### src/rtl/ptp_rtc_ctrl_if.sv
// rtl/ptp_rtc_ctrl_if.sv - command request bus into the PTP RTC controller
interface ptp_rtc_ctrl_if;
  logic        req_valid_i;
  logic        req_ready_o;
  logic [1:0]  req_type_i;
  logic [47:0] req_sc_i;
  logic [31:0] req_ns_i;
  logic [31:0] req_tick_i;
  logic [23:0] req_cyc_i;

  modport master (
    output req_valid_i, req_type_i, req_sc_i, req_ns_i, req_tick_i, req_cyc_i,
    input  req_ready_o
  );

  modport slave (
    input  req_valid_i, req_type_i, req_sc_i, req_ns_i, req_tick_i, req_cyc_i,
    output req_ready_o
  );
endinterface

### src/rtl/ptp_rtc_ctrl.sv
// rtl/ptp_rtc_ctrl.sv - sequences STEP/SLEW/SETFREQ/CLEAR commands onto the RTC control signals
module ptp_rtc_ctrl #(
  parameter logic [31:0] TICK_DEF  = 32'h1999_999A,
  parameter int          GUARD_CYC = 8,
  parameter int          CLR_CYC   = 4
) (
  input  logic          rtc_clk,
  input  logic          rtc_rst_n,
  ptp_rtc_ctrl_if.slave req,
  output logic [31:0]   tick_inc_o,
  output logic [31:0]   ns_offset_o,
  output logic [47:0]   sc_offset_o,
  output logic          offset_valid_o,
  output logic          clear_rtc_o,
  output logic          busy_o,
  output logic          done_o,
  output logic          err_o
);

  typedef enum logic [2:0] {S_IDLE, S_STEP, S_GUARD, S_SLEW, S_CLR} state_t;

  localparam logic [1:0] T_STEP    = 2'd0;
  localparam logic [1:0] T_SLEW    = 2'd1;
  localparam logic [1:0] T_SETFREQ = 2'd2;
  localparam logic [1:0] T_CLEAR   = 2'd3;
  localparam int signed  NS_LIMIT  = 1_000_000_000;

  state_t      state, state_nxt;
  logic [31:0] base_tick;
  logic [31:0] slew_tick;
  logic [23:0] cnt;
  logic        done_r;
  logic        err_r;

  logic        accept;
  logic        step_ok;
  logic        slew_ok;
  logic [33:0] slew_sum;

  assign accept  = req.req_valid_i && (state == S_IDLE);
  assign step_ok = ($signed(req.req_ns_i) < NS_LIMIT) && ($signed(req.req_ns_i) > -NS_LIMIT);
  // Extra headroom bit so both underflow (bit 33) and >= 2^32 (bit 32) are visible.
  assign slew_sum = {2'b00, base_tick} + {{2{req.req_ns_i[31]}}, req.req_ns_i};
  assign slew_ok  = !slew_sum[33] && !slew_sum[32] && (slew_sum[31:0] != 32'd0);

  always_ff @(posedge rtc_clk) begin
    if (!rtc_rst_n) state <= S_IDLE;
    else            state <= state_nxt;
  end

  always_comb begin
    state_nxt = state;
    case (state)
      S_IDLE: begin
        if (accept) begin
          case (req.req_type_i)
            T_STEP:  if (step_ok) state_nxt = S_STEP;
            T_SLEW:  if (slew_ok && (req.req_cyc_i != 24'd0)) state_nxt = S_SLEW;
            T_CLEAR: state_nxt = S_CLR;
            default: state_nxt = S_IDLE;
          endcase
        end
      end
      S_STEP:  state_nxt = S_GUARD;
      S_GUARD: if (cnt == 24'd0) state_nxt = S_IDLE;
      S_SLEW:  if (cnt == 24'd0) state_nxt = S_IDLE;
      S_CLR:   if (cnt == 24'd0) state_nxt = S_IDLE;
      default: state_nxt = S_IDLE;
    endcase
  end

  always_ff @(posedge rtc_clk) begin
    if (!rtc_rst_n) begin
      base_tick   <= TICK_DEF;
      slew_tick   <= 32'd0;
      cnt         <= 24'd0;
      ns_offset_o <= 32'd0;
      sc_offset_o <= 48'd0;
      done_r      <= 1'b0;
      err_r       <= 1'b0;
    end else begin
      done_r <= 1'b0;
      err_r  <= 1'b0;
      if (cnt != 24'd0) cnt <= cnt - 24'd1;
      case (state)
        S_IDLE: begin
          if (accept) begin
            case (req.req_type_i)
              T_STEP: begin
                if (step_ok) begin
                  ns_offset_o <= req.req_ns_i;
                  sc_offset_o <= req.req_sc_i;
                end else begin
                  err_r <= 1'b1;
                end
              end
              T_SLEW: begin
                if (!slew_ok) begin
                  err_r <= 1'b1;
                end else if (req.req_cyc_i == 24'd0) begin
                  done_r <= 1'b1;
                end else begin
                  slew_tick <= slew_sum[31:0];
                  cnt       <= req.req_cyc_i - 24'd1;
                end
              end
              T_SETFREQ: begin
                if (req.req_tick_i != 32'd0) begin
                  base_tick <= req.req_tick_i;
                  done_r    <= 1'b1;
                end else begin
                  err_r <= 1'b1;
                end
              end
              default: cnt <= 24'(CLR_CYC - 1);
            endcase
          end
        end
        S_STEP: cnt <= 24'(GUARD_CYC - 1);
        // SLEW and CLR report completion in the cycle after their last active cycle.
        S_SLEW: if (cnt == 24'd0) done_r <= 1'b1;
        S_CLR:  if (cnt == 24'd0) done_r <= 1'b1;
        default: ;
      endcase
    end
  end

  always_comb begin
    req.req_ready_o = (state == S_IDLE);
    busy_o          = (state != S_IDLE);
    offset_valid_o  = (state == S_STEP);
    clear_rtc_o     = (state == S_CLR);
    tick_inc_o      = (state == S_SLEW) ? slew_tick : base_tick;
    done_o          = done_r || ((state == S_GUARD) && (cnt == 24'd0));
    err_o           = err_r;
  end

endmodule

### src/flat_wrapper.sv
// flat-port wrapper written by rule: the top's interface ports become plain ports
module ptp_rtc_ctrl_flat 
#(
  parameter logic [31:0] TICK_DEF  = 32'h1999_999A,
  parameter int          GUARD_CYC = 8,
  parameter int          CLR_CYC   = 4
)
  (rtc_clk, rtc_rst_n, tick_inc_o, ns_offset_o, sc_offset_o, offset_valid_o, clear_rtc_o, busy_o, done_o, err_o, req_req_valid_i, req_req_type_i, req_req_sc_i, req_req_ns_i, req_req_tick_i, req_req_cyc_i, req_req_ready_o);
  ptp_rtc_ctrl_if req_i ();
  input  logic rtc_clk;
  input  logic rtc_rst_n;
  output logic [31:0] tick_inc_o;
  output logic [31:0] ns_offset_o;
  output logic [47:0] sc_offset_o;
  output logic offset_valid_o;
  output logic clear_rtc_o;
  output logic busy_o;
  output logic done_o;
  output logic err_o;
  input wire logic [$bits(req_i.req_valid_i)-1:0] req_req_valid_i;
  input wire logic [$bits(req_i.req_type_i)-1:0] req_req_type_i;
  input wire logic [$bits(req_i.req_sc_i)-1:0] req_req_sc_i;
  input wire logic [$bits(req_i.req_ns_i)-1:0] req_req_ns_i;
  input wire logic [$bits(req_i.req_tick_i)-1:0] req_req_tick_i;
  input wire logic [$bits(req_i.req_cyc_i)-1:0] req_req_cyc_i;
  output wire logic [$bits(req_i.req_ready_o)-1:0] req_req_ready_o;
  assign req_i.req_valid_i = req_req_valid_i;
  assign req_i.req_type_i = req_req_type_i;
  assign req_i.req_sc_i = req_req_sc_i;
  assign req_i.req_ns_i = req_req_ns_i;
  assign req_i.req_tick_i = req_req_tick_i;
  assign req_i.req_cyc_i = req_req_cyc_i;
  assign req_req_ready_o = req_i.req_ready_o;
  ptp_rtc_ctrl #(.TICK_DEF(TICK_DEF), .GUARD_CYC(GUARD_CYC), .CLR_CYC(CLR_CYC)) u_core (.rtc_clk(rtc_clk), .rtc_rst_n(rtc_rst_n), .req(req_i), .tick_inc_o(tick_inc_o), .ns_offset_o(ns_offset_o), .sc_offset_o(sc_offset_o), .offset_valid_o(offset_valid_o), .clear_rtc_o(clear_rtc_o), .busy_o(busy_o), .done_o(done_o), .err_o(err_o));
endmodule
### config.mk
export PLATFORM = ihp-sg13g2
export DESIGN_NAME = ptp_rtc_ctrl_flat
export DESIGN_NICKNAME = d
export VERILOG_FILES = /design/src/rtl/ptp_rtc_ctrl_if.sv /design/src/rtl/ptp_rtc_ctrl.sv /design/src/flat_wrapper.sv
export SDC_FILE = /design/constraint.sdc
export NUM_CORES = 1
export LEC_CHECK = 0
export CAP_MARGIN = 10
export CORE_MARGIN = 20
export CORE_UTILIZATION = 40
export CTS_CLUSTER_DIAMETER = 40
export DETAILED_ROUTE_END_ITERATION = 12
export DONT_BUFFER_PORTS = 1
export GPL_TIMING_DRIVEN = 0
export HOLD_SLACK_MARGIN = 0.1
export REMOVE_ABC_BUFFERS = 1
export SLEW_MARGIN = 10
export SYNTH_ARGS = -nofsm -noshare
export SYNTH_HDL_FRONTEND = slang
export SYNTH_SLANG_ARGS = --single-unit
### constraint.sdc
create_clock -name rtc_clk -period 2.4 [get_ports rtc_clk]
set_input_delay 0.12 -clock rtc_clk [delete_from_list [all_inputs] [get_ports rtc_clk]]
set_output_delay 0.12 -clock rtc_clk [all_outputs]
set_load 0.05 [all_outputs]
### ihp-sg13g2_excerpts/config.mk
# Some lines of ihp-sg13g2/config.mk
# The design's config.mk overrides what is set with ?=.
export DONT_USE_CELLS += \
sg13g2_lgcp_1 \
sg13g2_sighold \
sg13g2_slgcp_1 \
sg13g2_dfrbp_2
export MIN_ROUTING_LAYER    ?= Metal2
export MAX_ROUTING_LAYER    ?= Metal5
### ihp-sg13g2_excerpts/tech.lef
# Some lines of ihp-sg13g2/lef/sg13g2_tech.lef
LAYER Metal1
  TYPE ROUTING ;
  DIRECTION HORIZONTAL ;
  PITCH 0.42 ;
  WIDTH 0.16 ;
END Metal1
LAYER Metal2
  TYPE ROUTING ;
  DIRECTION VERTICAL ;
  PITCH 0.48 ;
  WIDTH 0.20 ;
END Metal2
LAYER Metal3
  TYPE ROUTING ;
  DIRECTION HORIZONTAL ;
  PITCH 0.42 ;
  WIDTH 0.20 ;
END Metal3
LAYER Metal4
  TYPE ROUTING ;
  DIRECTION VERTICAL ;
  PITCH 0.48 ;
  WIDTH 0.20 ;
END Metal4
LAYER Metal5
  TYPE ROUTING ;
  DIRECTION HORIZONTAL ;
  PITCH 0.42 ;
  WIDTH 0.20 ;
END Metal5
# Some lines of ihp-sg13g2/lef/sg13g2_stdcell.lef
SITE CoreSite
  CLASS CORE ;
  SIZE 0.48 BY 3.78 ;
END CoreSite
### ihp-sg13g2_excerpts/setRC.tcl
# Some lines of ihp-sg13g2/setRC.tcl
# Resistance in kohm and capacitance in pF, per um of wire. Final timing uses extracted values instead.
set_layer_rc -layer Metal2 -resistance 2.53519E-03 -capacitance 1.69121E-04
set_layer_rc -layer Metal3 -resistance 1.54329E-03 -capacitance 1.82832E-04
set_layer_rc -layer Metal4 -resistance 6.31424E-04 -capacitance 1.66454E-04
set_layer_rc -layer Metal5 -resistance 6.84051E-04 -capacitance 8.57431E-05
set_wire_rc -signal -resistance 2.07259E-03 -capacitance 1.73072E-04
set_wire_rc -clock -resistance 2.48603E-03 -capacitance 1.44812E-04
### ihp-sg13g2_excerpts/cells.lib
/* An excerpt, not the whole library; the values are those that the flow read. Cells: for some kinds
   of gate, the type with the most total area after synthesis of run 1. Some cells of the worst
   setup path after synthesis of run 1 are included. Some of that path's arcs have their delay
   table, in full. Everything else is left out. */
/* ihp-sg13g2/lib/sg13g2_stdcell_typ_1p20V_25C.lib */
library (sg13g2_stdcell_typ_1p20V_25C) {
  delay_model : table_lookup;
  capacitive_load_unit (1,pf);
  leakage_power_unit : "1pW";
  time_unit : "1ns";
  voltage_unit : "1V";
  nom_temperature : 25;
  nom_voltage : 1.2;
  operating_conditions (sg13g2_stdcell_typ_1p20V_25C) {
    process : 1;
    temperature : 25;
    voltage : 1.2;
  }
  lu_table_template (TIMING_DELAY_7x7ds1) {
    variable_1 : input_net_transition;
    variable_2 : total_output_net_capacitance;
  }
  cell (sg13g2_a21oi_1) {
    area : 9.072;
    cell_leakage_power : 114.477;
    pin (Y) {
      direction : "output";
      function : "!((A1*A2)+B1)";
    }
    pin (A1) {
      direction : "input";
      capacitance : 0.00301392;
      rise_capacitance : 0.00298592;
      fall_capacitance : 0.00304192;
    }
    pin (A2) {
      direction : "input";
      capacitance : 0.00304949;
      rise_capacitance : 0.00309582;
      fall_capacitance : 0.00300316;
    }
    pin (B1) {
      direction : "input";
      capacitance : 0.00287829;
      rise_capacitance : 0.0029488;
      fall_capacitance : 0.00280779;
    }
  }
  cell (sg13g2_and3_1) {
    area : 12.7008;
    pin (X) {
      direction : "output";
      function : "(A*B*C)";
      timing () {
        related_pin : "C";
        timing_sense : positive_unate;
        timing_type : combinational;
        cell_rise (TIMING_DELAY_7x7ds1) {
          index_1 ("0.0186, 0.0966, 0.174, 0.3294, 0.6408, 1.263, 2.5074");
          index_2 ("0.001, 0.0234, 0.039, 0.0648, 0.108, 0.18, 0.3");
          values ( \
            "0.102966, 0.178324, 0.22243, 0.294124, 0.413739, 0.612853, 0.944214", \
            "0.132, 0.208011, 0.252019, 0.323793, 0.443281, 0.642261, 0.973695", \
            "0.152779, 0.230248, 0.274508, 0.346346, 0.466001, 0.665074, 0.997022", \
            "0.18448, 0.264937, 0.309197, 0.381143, 0.500783, 0.699853, 1.03113", \
            "0.230182, 0.31692, 0.361601, 0.433694, 0.553215, 0.752401, 1.08406", \
            "0.288852, 0.39, 0.4359, 0.508476, 0.62829, 0.827051, 1.15799", \
            "0.366046, 0.489932, 0.541633, 0.617824, 0.73948, 0.938305, 1.27002" \
          );
        }
      }
    }
    pin (A) {
      direction : "input";
      capacitance : 0.00253572;
      rise_capacitance : 0.0025286;
      fall_capacitance : 0.00254283;
    }
    pin (B) {
      direction : "input";
      capacitance : 0.00251441;
      rise_capacitance : 0.00255653;
      fall_capacitance : 0.00247229;
    }
    pin (C) {
      direction : "input";
      capacitance : 0.00252248;
      rise_capacitance : 0.00257661;
      fall_capacitance : 0.00246835;
    }
  }
  cell (sg13g2_buf_16) {
    area : 45.36;
    pin (X) {
      direction : "output";
      function : "A";
      timing () {
        related_pin : "A";
        timing_sense : positive_unate;
        timing_type : combinational;
        cell_fall (TIMING_DELAY_7x7ds1) {
          index_1 ("0.0186, 0.0966, 0.174, 0.3294, 0.6408, 1.263, 2.5074");
          index_2 ("0.001, 0.3744, 0.624, 1.0368, 1.728, 2.88, 4.8");
          values ( \
            "0.0631229, 0.12956, 0.165312, 0.223308, 0.320019, 0.480939, 0.749005", \
            "0.100157, 0.167888, 0.203552, 0.261638, 0.358405, 0.519348, 0.78702", \
            "0.124746, 0.194519, 0.230303, 0.288416, 0.385101, 0.546034, 0.813954", \
            "0.160312, 0.234926, 0.270804, 0.328902, 0.425571, 0.586231, 0.854067", \
            "0.208986, 0.292811, 0.329244, 0.386726, 0.482565, 0.643289, 0.910704", \
            "0.26891, 0.367907, 0.406347, 0.464199, 0.560185, 0.719694, 0.985989", \
            "0.346639, 0.465055, 0.50836, 0.569306, 0.66554, 0.826143, 1.0922" \
          );
        }
      }
    }
    pin (A) {
      direction : "input";
      capacitance : 0.0170499;
      rise_capacitance : 0.0173358;
      fall_capacitance : 0.016764;
    }
  }
  cell (sg13g2_dfrbpq_1) {
    area : 48.9888;
    cell_leakage_power : 510.516;
    pin (Q) {
      direction : "output";
      function : "IQ";
    }
    pin (CLK) {
      direction : "input";
      capacitance : 0.00276968;
      rise_capacitance : 0.00296935;
      fall_capacitance : 0.00253673;
    }
    pin (D) {
      direction : "input";
      capacitance : 0.00141962;
      rise_capacitance : 0.00140953;
      fall_capacitance : 0.00142972;
    }
    pin (RESET_B) {
      direction : "input";
      capacitance : 0.00508666;
      rise_capacitance : 0.00509659;
      fall_capacitance : 0.00507838;
    }
    ff (IQ,IQN) {
      clear : "RESET_B'";
      clocked_on : "CLK";
      next_state : "D";
    }
  }
  cell (sg13g2_mux2_1) {
    area : 18.144;
    cell_leakage_power : 246.339;
    pin (X) {
      direction : "output";
      function : "(!S*A0)+(S*A1)";
    }
    pin (A0) {
      direction : "input";
      capacitance : 0.00278055;
      rise_capacitance : 0.00282301;
      fall_capacitance : 0.00273808;
    }
    pin (A1) {
      direction : "input";
      capacitance : 0.00288461;
      rise_capacitance : 0.0029269;
      fall_capacitance : 0.00284232;
    }
    pin (S) {
      direction : "input";
      capacitance : 0.00505031;
      rise_capacitance : 0.00509659;
      fall_capacitance : 0.00500403;
    }
  }
  cell (sg13g2_nand2_1) {
    area : 7.2576;
    cell_leakage_power : 81.2456;
    pin (Y) {
      direction : "output";
      function : "!(A*B)";
    }
    pin (A) {
      direction : "input";
      capacitance : 0.00288593;
      rise_capacitance : 0.00292764;
      fall_capacitance : 0.00284422;
    }
    pin (B) {
      direction : "input";
      capacitance : 0.00297812;
      rise_capacitance : 0.00309603;
      fall_capacitance : 0.0028602;
    }
  }
  cell (sg13g2_nor4_1) {
    area : 10.8864;
    pin (Y) {
      direction : "output";
      function : "!(A+B+C+D)";
      timing () {
        related_pin : "B";
        timing_sense : negative_unate;
        timing_type : combinational;
        cell_fall (TIMING_DELAY_7x7ds1) {
          index_1 ("0.0186, 0.0966, 0.174, 0.3294, 0.6408, 1.263, 2.5074");
          index_2 ("0.001, 0.0234, 0.039, 0.0648, 0.108, 0.18, 0.3");
          values ( \
            "0.0302122, 0.0833234, 0.118514, 0.176243, 0.272725, 0.432548, 0.698879", \
            "0.0628627, 0.130771, 0.167919, 0.226354, 0.322585, 0.482513, 0.748978", \
            "0.0823981, 0.167724, 0.210465, 0.273354, 0.371582, 0.531697, 0.7979", \
            "0.109183, 0.224214, 0.277916, 0.353331, 0.462399, 0.628216, 0.895255", \
            "0.144827, 0.306696, 0.37989, 0.47775, 0.613433, 0.804694, 1.08854", \
            "0.188167, 0.421961, 0.525226, 0.660719, 0.843342, 1.08657, 1.42466", \
            "0.234983, 0.566922, 0.719439, 0.916814, 1.1703, 1.50681, 1.94678" \
          );
        }
      }
    }
    pin (A) {
      direction : "input";
      capacitance : 0.00298675;
      rise_capacitance : 0.0029524;
      fall_capacitance : 0.00302109;
    }
    pin (B) {
      direction : "input";
      capacitance : 0.003003;
      rise_capacitance : 0.00299387;
      fall_capacitance : 0.00301212;
    }
    pin (C) {
      direction : "input";
      capacitance : 0.00297233;
      rise_capacitance : 0.00298617;
      fall_capacitance : 0.00295848;
    }
    pin (D) {
      direction : "input";
      capacitance : 0.00283259;
      rise_capacitance : 0.00292446;
      fall_capacitance : 0.00274073;
    }
  }
  cell (sg13g2_xnor2_1) {
    area : 14.5152;
    cell_leakage_power : 194.767;
    pin (Y) {
      direction : "output";
      function : "!(A^B)";
    }
    pin (A) {
      direction : "input";
      capacitance : 0.00562179;
      rise_capacitance : 0.00565498;
      fall_capacitance : 0.0055886;
    }
    pin (B) {
      direction : "input";
      capacitance : 0.00508831;
      rise_capacitance : 0.00510961;
      fall_capacitance : 0.00506701;
    }
  }
}
# --- Use of the excerpt's cells after synthesis of run 1 ---
synth_cell_usage:
  columns: ["cell_type", "count", "total_area_um2"]
  rows:
  - ["dfrbpq_1", 173, 8475.1]
  - ["nand2_1", 212, 1538.6]
  - ["a21oi_1", 157, 1424.3]
  - ["mux2_1", 46, 834.6]
  - ["xnor2_1", 57, 827.4]
  - ["nor4_1", 28, 304.8]
  - ["and3_1", 13, 165.1]
  - ["buf_16", 1, 45.4]
  - ["types not in the excerpt (29)", 845, 8135.0]
  - ["total", 1532, 21750.2]

# --- Cell delays on the worst setup path before layout of run 1 ---
# OpenSTA, ideal clock, no wires.
synth_path_start:
  kind: "reg-to-reg"
  launch_clock_arrival_ns: 0.0000
synth_arcs:
  columns: ["cell_type", "arc", "edges", "input_slew_ns", "fanout", "output_load_pF", "arc_delay_ns"]
  rows:
  - ["dfrbpq_1", "CLK -> Q", "rise -> rise", 0.0000, 1, 0.0087, 0.1698]
  - ["buf_8", "A -> X", "rise -> rise", 0.0467, 6, 0.0205, 0.0772]
  - ["xnor2_1", "A -> Y", "rise -> rise", 0.0250, 6, 0.0207, 0.1729]
  - ["nor4_1", "B -> Y", "rise -> fall", 0.1977, 1, 0.0030, 0.0943]
  - ["a221oi_1", "A2 -> Y", "fall -> rise", 0.0605, 1, 0.0027, 0.1498]
  - ["buf_2", "A -> X", "rise -> rise", 0.1036, 5, 0.0135, 0.1152]
  - ["and3_1", "C -> X", "rise -> rise", 0.0424, 1, 0.0087, 0.1378]
  - ["buf_8", "A -> X", "rise -> rise", 0.0549, 5, 0.0145, 0.0788]
  - ["and4_2", "C -> X", "rise -> rise", 0.0226, 3, 0.0095, 0.1839]
  - ["nor3_1", "B -> Y", "rise -> fall", 0.0547, 1, 0.0032, 0.0460]
  - ["o21ai_1", "A2 -> Y", "fall -> rise", 0.0295, 4, 0.0169, 0.1751]
  - ["xnor2_1", "B -> Y", "rise -> rise", 0.1998, 3, 0.0077, 0.1474]
  - ["and3_1", "C -> X", "rise -> rise", 0.1198, 1, 0.0087, 0.1645]
  - ["buf_8", "A -> X", "rise -> rise", 0.0570, 5, 0.0216, 0.0826]
  - ["a21oi_2", "A2 -> Y", "rise -> fall", 0.0261, 1, 0.0084, 0.0593]
  - ["buf_8", "A -> X", "fall -> fall", 0.0507, 9, 0.0496, 0.0956]
  - ["buf_16", "A -> X", "fall -> fall", 0.0348, 10, 0.0361, 0.0771]
  - ["a221oi_1", "B1 -> Y", "fall -> rise", 0.0233, 1, 0.0030, 0.1151]
  - ["nor3_1", "B -> Y", "rise -> fall", 0.1105, 1, 0.0014, 0.0597]
synth_capture:
  arrival_ns: 2.2020
  t_required_ns: 2.2733
  path_slack_ns: 0.0713

==> results, run 1 <==
- The detailed placement HPWL is between 40000 and 50000 um.
- The detailed router put a total of between 30000 and 40000 um of wire on Metal2.
- The final global-route overflow total is 0.
- The post-detailed-placement cell area is between 0.02 and 0.025 mm^2.
- The number of primary I/O pins is 259.
- The antenna cell count is 0.
- The well tap count is 0.
- The number of max-slew violations in the final report is 0.
- Including well taps, the total number of placed cells is 1662.
- The via density per instance is roughly 6.2.
- The worst-case IR drop observed on VDD is between 5 and 6 mV.
- The global placer's final weighted congestion is 0.557.
- The actual transition at the worst max-transition pin is around 0.53 ns.
- In the final layout, the share of cells above drive strength 1 is under 10%.
- The detailed-route DRC error count is 0.
- For this block, the initial DRC count from the detailed router was between 700 and 800.
- The post-synthesis cell count is 1532.
- The average instance area after synthesis is roughly 14 um^2.
- In the layout the commonest cells are sg13g2_buf_1, sg13g2_nand2_1, sg13g2_tiehi, sg13g2_dlygate4sd3_1, sg13g2_dfrbpq_1.
- The library cell used most frequently in the layout, excluding fill and tap cells, is sg13g2_buf_1.
- By startpoint and endpoint, the worst setup path is classified as register to register.
- The most used flip-flop cell after synthesis is sg13g2_dfrbpq_1.
- The fraction of the core area covered by cells at the end of the flow is roughly 55%.
- The power per cell area is approximately 320 mW/mm^2.
- The depth of the worst register-to-register path is 18.
- The area growth from synthesis to final layout is 32.8%.
- Entering global routing, the biggest net connects 17 pins.
- The count of filler cells inserted in the layout is approximately 2900.
- After routing the design area is about 0.029 mm^2.
- The checks that failed: max-fanout violations, negative setup slack.
- The final critical path takes up 112% of the cycle.
- The detail route stage leaves a number of antenna-violating nets equal to 0.
- The time the worst path needs with I/O delays and setup is ~2.7 ns.
- Wire segments on Metal4 add up to approximately 4300 um in the final route.
- CTS saw between 150 and 200 sinks.
- The routed length per placed instance is between 30 and 40 um.
- The worst pin sits at a relative slew slack of between 70% and 80%.
- The post-detailed-routing wire length is between 60000 and 70000 um.
- The element type at the critical path end is a register.
- The post-route clock skew is around 0.021 ns.
- The worst reg2reg path endpoint is u_core.cnt[6].
- The final route contains roughly 13000 vias.
- Once routing completed, OpenROAD measured the worst setup slack at -0.277 ns.
- The placeable core area is 0.0528 mm^2.
- The count of endpoints failing hold in the final timing report is 0.
- The number of warnings reported in the yosys synthesis log is 1.
- Derived from the worst setup path, the maximum achievable clock frequency is between 300 and 400 MHz.
- The die footprint is ~0.075 mm^2.
- The slack of the worst reg-to-reg path is -0.28 ns.
- The area of the mapped netlist is between 0.02 and 0.025 mm^2.
- By area the synthesized netlist is led by sg13g2_dfrbpq_1, sg13g2_nand2_1, sg13g2_a21oi_1.
- The H-tree was split into 5 levels.
- The floorplan step set the die height to 273 um.
- The startpoint identified for the worst hold timing path is rtc_rst_n.
- The tightest min-delay check is of the input port to register type.
- The TritonCTS clock tree is built.
- The routed length on Metal3 is between 20000 and 30000 um.
- The initial utilization of the core area, before any placement, comes to between 40% and 50%.
- The maximum net fanout on the critical path is 8.
- The die extent in x is 273 um.
- For the worst setup path, the data required time is approximately 2.7 ns.
- The sequential-to-total area share from yosys stat is about 39%.
- The final total negative setup slack is -12.53 ns.
- The number of cells in the finished layout apart from fillers is 2059.
- The cell at the root of the clock tree is sg13g2_buf_8.
- Hold is met by roughly 0.12 ns.
- During placement, the flow inserted port buffers numbering 0.
- In this run, distinct cell masters in the synthesized netlist total 37.
- The number of max-fanout violations in the final report was 1.
- The initial antenna violation count is 1.
- The final layout contains 2189 nets.
- The area share of the largest cell type after synthesis is between 30% and 40%.
- The leakage power total is between 1500 and 2000 nW.
- Setup violations remaining at the end of the flow were counted as 61.
- sg13g2_dfrbpq_1 takes more of the synthesized area than any other cell.
- In the global route stage, overall resource usage came out at 10.6%.
- The worst register-to-register path begins at u_core.base_tick[19].
- The via count of the first global-routing pass was ~12000.
- The number of buffers added by the clock tree synthesis step is 49.
- Setup repair after global routing could not meet its margin everywhere.
- In this run the worst setup path terminates at u_core.cnt[6].
- The first global-routing pass estimated between 90000 and 100000 um of wire.
- The arrival time at the worst endpoint is 2.93 ns.
- The first-pass iteration count of the detailed router is 5.
- The clock latency on the worst-skew pair is 0.38 ns.
- The count of standard-cell rows is 60.
- The post-CTS clock slew at the launch and capture registers of the worst setup and hold paths is around 0.03 ns.
- The run finished, with violations left.
- The tool flagged a number of max-cap violations equal to 0.
- The synthesized design contains approximately 170 register bits.
- The worst setup path is launched from a register.
- In this run the worst setup path begins at u_core.base_tick[19].
- The largest buffer count on any clock path is 3.
-- how the worst min path moves through the flow --
stage,to,cells past startpoint
after global routing,u_core.cnt[4],4
after global placement,u_core.base_tick[8],1
final,u_core.cnt[11],5
after CTS,u_core.cnt[2],5
after detailed placement,u_core.base_tick[8],1
after floorplan,u_core.base_tick[11],1
-- through the flow --
stage / setup WS (ns) / power [mW]
floorplan: -3.32 / 5.41
global placement: -5.90 / 5.68
detailed placement: -1.00 / 5.69
CTS: -0.164 / 9.14
global route: -0.393 / 9.54
finish: -0.277 / 9.19
-- cells by family after synthesis --
group | share of synthesized area, %
compound gates | 14.0
xor+xnor | 5.27
buf+inv | 7.30
flops | 39.0
mux | 3.84
other cells | 0.0334
simple gates | 30.6
-- cell usage after synthesis (12+ instances only) --
master and count:
sg13g2_o21ai_1 72, sg13g2_buf_1 95, sg13g2_nand3_1 80, sg13g2_buf_8 13, sg13g2_nor4_1 28, sg13g2_nor2b_1 28
sg13g2_or3_1 12, sg13g2_a21oi_1 157, sg13g2_nand4_1 22, sg13g2_buf_2 22, sg13g2_and3_1 13, sg13g2_xnor2_1 57
sg13g2_nor3_1 41, sg13g2_mux2_1 46, sg13g2_xor2_1 22, sg13g2_inv_1 37, sg13g2_or2_1 34, sg13g2_nor2_1 97
sg13g2_a21o_1 22, sg13g2_a22oi_1 21, sg13g2_a221oi_1 29, sg13g2_and2_1 33, sg13g2_dfrbpq_1 173, sg13g2_nand2_1 212
sg13g2_nand2b_1 118
-- final cells by class --
class | instances | area [um^2] | area share, %
Multi-Input combinational cell | 1180 | 12000 | 41.5
Sequential cell | 173 | 8510 | 29.5
Timing Repair Buffer | 434 | 5340 | 18.5
Clock buffer | 49 | 1500 | 5.21
Tie cell | 173 | 1260 | 4.35
Inverter | 37 | 203 | 0.704
Clock inverter | 13 | 70.8 | 0.245
-- layer usage --
layer / up-vias / share of wire (%) / track usage, %
Metal1: 6242 / - / -
Metal2: 5922 / 51 / 26.7
Metal4: 6 / 6.9 / 0.870
Metal3: 566 / 42 / 16.1
Metal5: - / 0.085 / 0
-- worst max-delay path, cell delays in order (launching register included) --
cell and delay, ns:
sg13g2_dfrbpq_2 0.22, sg13g2_xnor2_1 0.15, sg13g2_buf_2 0.12, sg13g2_nor4_1 0.19, sg13g2_a221oi_1 0.09, sg13g2_buf_2 0.12
sg13g2_buf_1 0.09, sg13g2_a21o_2 0.16, sg13g2_a21o_1 0.17, sg13g2_nor2_2 0.07, sg13g2_xnor2_1 0.14, sg13g2_nor4_2 0.17
sg13g2_and4_2 0.28, sg13g2_a21oi_2 0.15, sg13g2_buf_8 0.12, sg13g2_buf_16 0.07, sg13g2_buf_16 0.07, sg13g2_mux2_1 0.13
sg13g2_nand2_1 0.06
-- what timing repair did --
action | in CTS | in global routing
gates resized for setup | 141 | 38
hold buffers | 157 | 0
setup buffers | 151 | 52
endpoints found under the setup margin | 171 | 86
hold endpoints to repair | 153 | 0
pin swaps | 90 | 75
-- power by group --
group,internal [mW],total [mW],switching (mW)
Sequential,4.19,4.35,0.162
Combinational,0.855,1.82,0.968
Clock,2.00,3.01,1.02
Total,7.04,9.19,2.15
-- flip-flops by register name, indices dropped and copies added, names as in the netlist --
signal	cells
u_core.err_o	1
u_core.slew_tick	32
u_core.done_r	1
u_core.cnt	24
u_core.state	3
u_core.base_tick	32
u_core.ns_offset_o	32
u_core.sc_offset_o	48
Note: power is estimated with default switching activity, not from simulation.
==> run 2, diff against run 1 <==
- SKIP_LAST_GASP: not set -> 1
==> results, run 2 (synthesized netlist as in run 1, its figures left out) <==
- The global placer's final weighted congestion is 0.557 (unchanged).
- The leakage power total is 1690 nW (about the same).
- Cells along the critical path: buf_4 > a22oi_1 > o21ai_1 > nor2b_2 > a221oi_1 > buf_1 > nand2_2 > xnor2_1 > nor4_2 > and4_1 > and4_2 > a21oi_2 > buf_8 > buf_1 > buf_16 > or2_1 > nand3_1 (was xnor2_1 > buf_2 > nor4_1 > a221oi_1 > buf_2 > buf_1 > a21o_2 > a21o_1 > nor2_2 > xnor2_1 > nor4_2 > and4_2 > a21oi_2 > buf_8 > buf_16 > buf_16 > mux2_1 > nand2_1).
- The die extent in x was 273 um (unchanged).
- The post-detailed-routing wire length is 62700 um (was 62600 um).
- The peak per-stage delay on the critical path is 0.25 ns (was 0.28 ns).
- The largest buffer count on any clock path was 3 (unchanged).
- The count of filler cells inserted in the layout was 2880 (was 2899).
- The first-pass GRT wire length came to 90800 um (was 90700 um).
- The sum of internal, switching and leakage power came to 9.22 mW (was 9.19 mW).
- The number of buffers added by the clock tree synthesis step was 49 (unchanged).
- The number of primary I/O pins is 259 (unchanged).
- The cell at the root of the clock tree is sg13g2_buf_8 (unchanged).
- The startpoint type of the worst setup path is a register (unchanged).
- Most frequent cells in the layout: sg13g2_buf_1, sg13g2_nand2_1, sg13g2_tiehi, sg13g2_dlygate4sd3_1, sg13g2_dfrbpq_1 (unchanged).
- The final global-route overflow total is 0 (unchanged).
- The number of setup violations in the final report is 61 (unchanged).
- Setup repair after global routing missed its margin: true (unchanged).
- The initial antenna violation count is 1 (unchanged).
- The TritonCTS clock tree is built (unchanged).
- The worst hold path cell count is 3 (was 5).
- The level count of the clock H-tree was 5 (unchanged).
- The post-layout instance area is 0.0290 mm^2 (was 0.0289 mm^2).
- The via density per instance came to 6.23 (was 6.19).
- The detailed-route DRC error count was 0 (unchanged).
- The clock latency on the worst-skew pair was 0.38 ns (about the same).
- The post-CTS clock slew at the launch and capture registers of the worst setup and hold paths was 0.03 ns (about the same).
- The number of max-slew violations in the final report is 0 (unchanged).
- The post-detailed-placement cell area is 0.0223 mm^2 (unchanged).
- The number of cells in the finished layout apart from fillers came to 2055 (was 2059).
- The via count of the first global-routing pass is 12200 (was 12300).
- The well tap count is 0 (unchanged).
- The detailed placement HPWL was 44100 um (unchanged).
- The cell that appears most often on the critical path is sg13g2_buf_1.
- The share of cells above drive strength 1 is 9.93% (was 9.96%).
- The normalized max-slew margin is 79.1% (was 78.7%).
- The maximum frequency from static timing analysis came to 376 MHz (was 374 MHz).
- The most flop-heavy register is u_core.sc_offset_o (unchanged).
- The final total negative setup slack is -10.72 ns (was -12.53 ns).
- The number of instances in the placed design is 1662 (unchanged).
- Status: finished with violations (unchanged).
- The cell family with the largest share of critical-path delay is simple AND/OR/NAND/NOR gates (unchanged).
- The net total in the final layout is 2185 (was 2189).
- The slowest cell on the critical path is sg13g2_and4_2 (unchanged).
- The most frequent standard cell in the layout excluding fill and tap cells is sg13g2_buf_1 (unchanged).
- The number of buffer and inverter instances along the worst setup path is 5 (was 6).
- The area taken by flip-flops and latches is 0.00851 mm^2 (about the same).
- The data required time at the worst endpoint is 2.66 ns (about the same).
- The number of antenna-violating nets in the routed design is 0 (unchanged).
- The pin count of the biggest net entering global routing is 17 (unchanged).
- The count of endpoints failing hold in the final timing report is 0 (unchanged).
- The count of standard-cell rows is 60 (unchanged).
- The highest ir drop seen on vdd was 5.77 mV (was 5.68 mV).
- The number of violations reported at the end of detailed-routing iteration 0 came to 674 (was 713).
- The depth of the worst register-to-register path is 17 (was 18).
- The placeable core area came to 0.0528 mm^2 (unchanged).
- The first-pass iteration count of the detailed router is 5 (unchanged).
- The post-route worst setup slack is -0.259 ns (was -0.277 ns).
- The element type at the critical path end is a register (unchanged).
- The number of sinks driven by the clock tree is 173 (unchanged).
- The count of max-cap constraint violations came to 0 (unchanged).
- The type of the setup path with the least slack is register to register (unchanged).
- The maximum net fanout on the critical path is 8 (unchanged).
- The area of combinational cells with multiple inputs is 0.0120 mm^2 (about the same).
- The routed length per placed instance is 30.5 um (was 30.4 um).
- The via total after detailed routing is 12800 (was 12700).
- The post-route clock skew is 0.0217 ns (was 0.0213 ns).
- The fraction of the core area covered by cells at the end of the flow was 54.9% (was 54.7%).
- The antenna cell count came to 0 (unchanged).
- The path category of the worst min-delay check is input port to register (unchanged).
- The number of port buffers is 0 (unchanged).
- The flip-flop count of the largest register, all copies and words added is 48 (unchanged).
- The share of the cycle needed by the critical path after routing is 111% (was 112%).
- The time the worst path needs with I/O delays and setup is 2.66 ns (was 2.68 ns).
- The all-layer global routing usage is 10.6% (about the same).
- The number of max-fanout violations in the final report is 1 (unchanged).
- The number of stages on the worst setup path is 17 (was 18).
- The die footprint came to 0.0746 mm^2 (unchanged).
- The power per cell area is 318 mW/mm^2 (about the same).
- Failing checks: max-fanout violations, negative setup slack (unchanged).
- The vertical extent of the die came to 273 um (unchanged).
- The starting density of the core is 41.2% (unchanged).
- The arrival time at the worst endpoint is 2.92 ns (was 2.93 ns).
- The actual transition at the worst max-transition pin is 0.523 ns (was 0.535 ns).
- The area growth from synthesis to final layout is 33.2% (was 32.8%).
==> run 2: cell types whose count changed in the layout (fill, tap and decap cells not counted), sizes merged <==
cell / before / now
buf: 326 / 322
==> run 2: per-stage QoR <==
step | hold slack [ns] | worst slack (ns)
floorplan | 0.201 | -3.32
global placement | 0.218 | -5.90
detailed placement | 0.220 | -1.00
CTS | 0.101 | -0.164
global route | 0.115 | -0.389
finish | 0.125 | -0.259
==> run 2: cell type report <==
class,instances,area share [%]
Clock buffer,49,5.19
Clock inverter,13,0.244
Inverter,37,0.701
Multi-Input combinational cell,1180,41.4
Sequential cell,173,29.4
Tie cell,173,4.33
Timing Repair Buffer,430,18.7
==> run 2: power by group <==
| group | total, mW | internal (mW) | switching (mW) |
|---|---|---|---|
| Sequential | 4.36 | 4.19 | 0.164 |
| Combinational | 1.84 | 0.865 | 0.979 |
| Clock | 3.02 | 2.00 | 1.02 |
| Total | 9.22 | 7.05 | 2.16 |
==> run 2: metal layers <==
metal	vias to the layer above	GRT usage [%]	wire, um
Metal1	6232	-	-
Metal2	6006	26.7	32300
Metal3	549	16.1	26400
Metal4	12	0.852	3920
Metal5	-	0	64
==> run 2: path summary, 6_finish.rpt <==
kind | start | to | slack [ns]
setup / recovery | u_core.base_tick[4] | u_core.cnt[13] | -0.26
hold / removal | rtc_rst_n | u_core.sc_offset_o[17] | 0.12
setup reg to reg | u_core.base_tick[4] | u_core.cnt[13] | -0.26
hold reg to reg | u_core.slew_tick[30] | u_core.slew_tick[30] | 0.30
==> run 2: worst register-to-register path, stage by stage, from the launching register on <==
cell and delay, ns:
sg13g2_dfrbpq_1 0.18, sg13g2_buf_4 0.10, sg13g2_a22oi_1 0.14, sg13g2_o21ai_1 0.15
sg13g2_nor2b_2 0.13, sg13g2_a221oi_1 0.21, sg13g2_buf_1 0.14, sg13g2_nand2_2 0.08
sg13g2_xnor2_1 0.14, sg13g2_nor4_2 0.21, sg13g2_and4_1 0.21, sg13g2_and4_2 0.25
sg13g2_a21oi_2 0.15, sg13g2_buf_8 0.12, sg13g2_buf_1 0.11, sg13g2_buf_16 0.09
sg13g2_or2_1 0.11, sg13g2_nand3_1 0.05
==> run 2: timing repair <==
action,CTS,global route
hold endpoints to repair,153,0
setup buffers,151,52
pin swaps,90,86
gates resized for setup,132,57
setup endpoints to repair,171,86
hold buffers,157,0
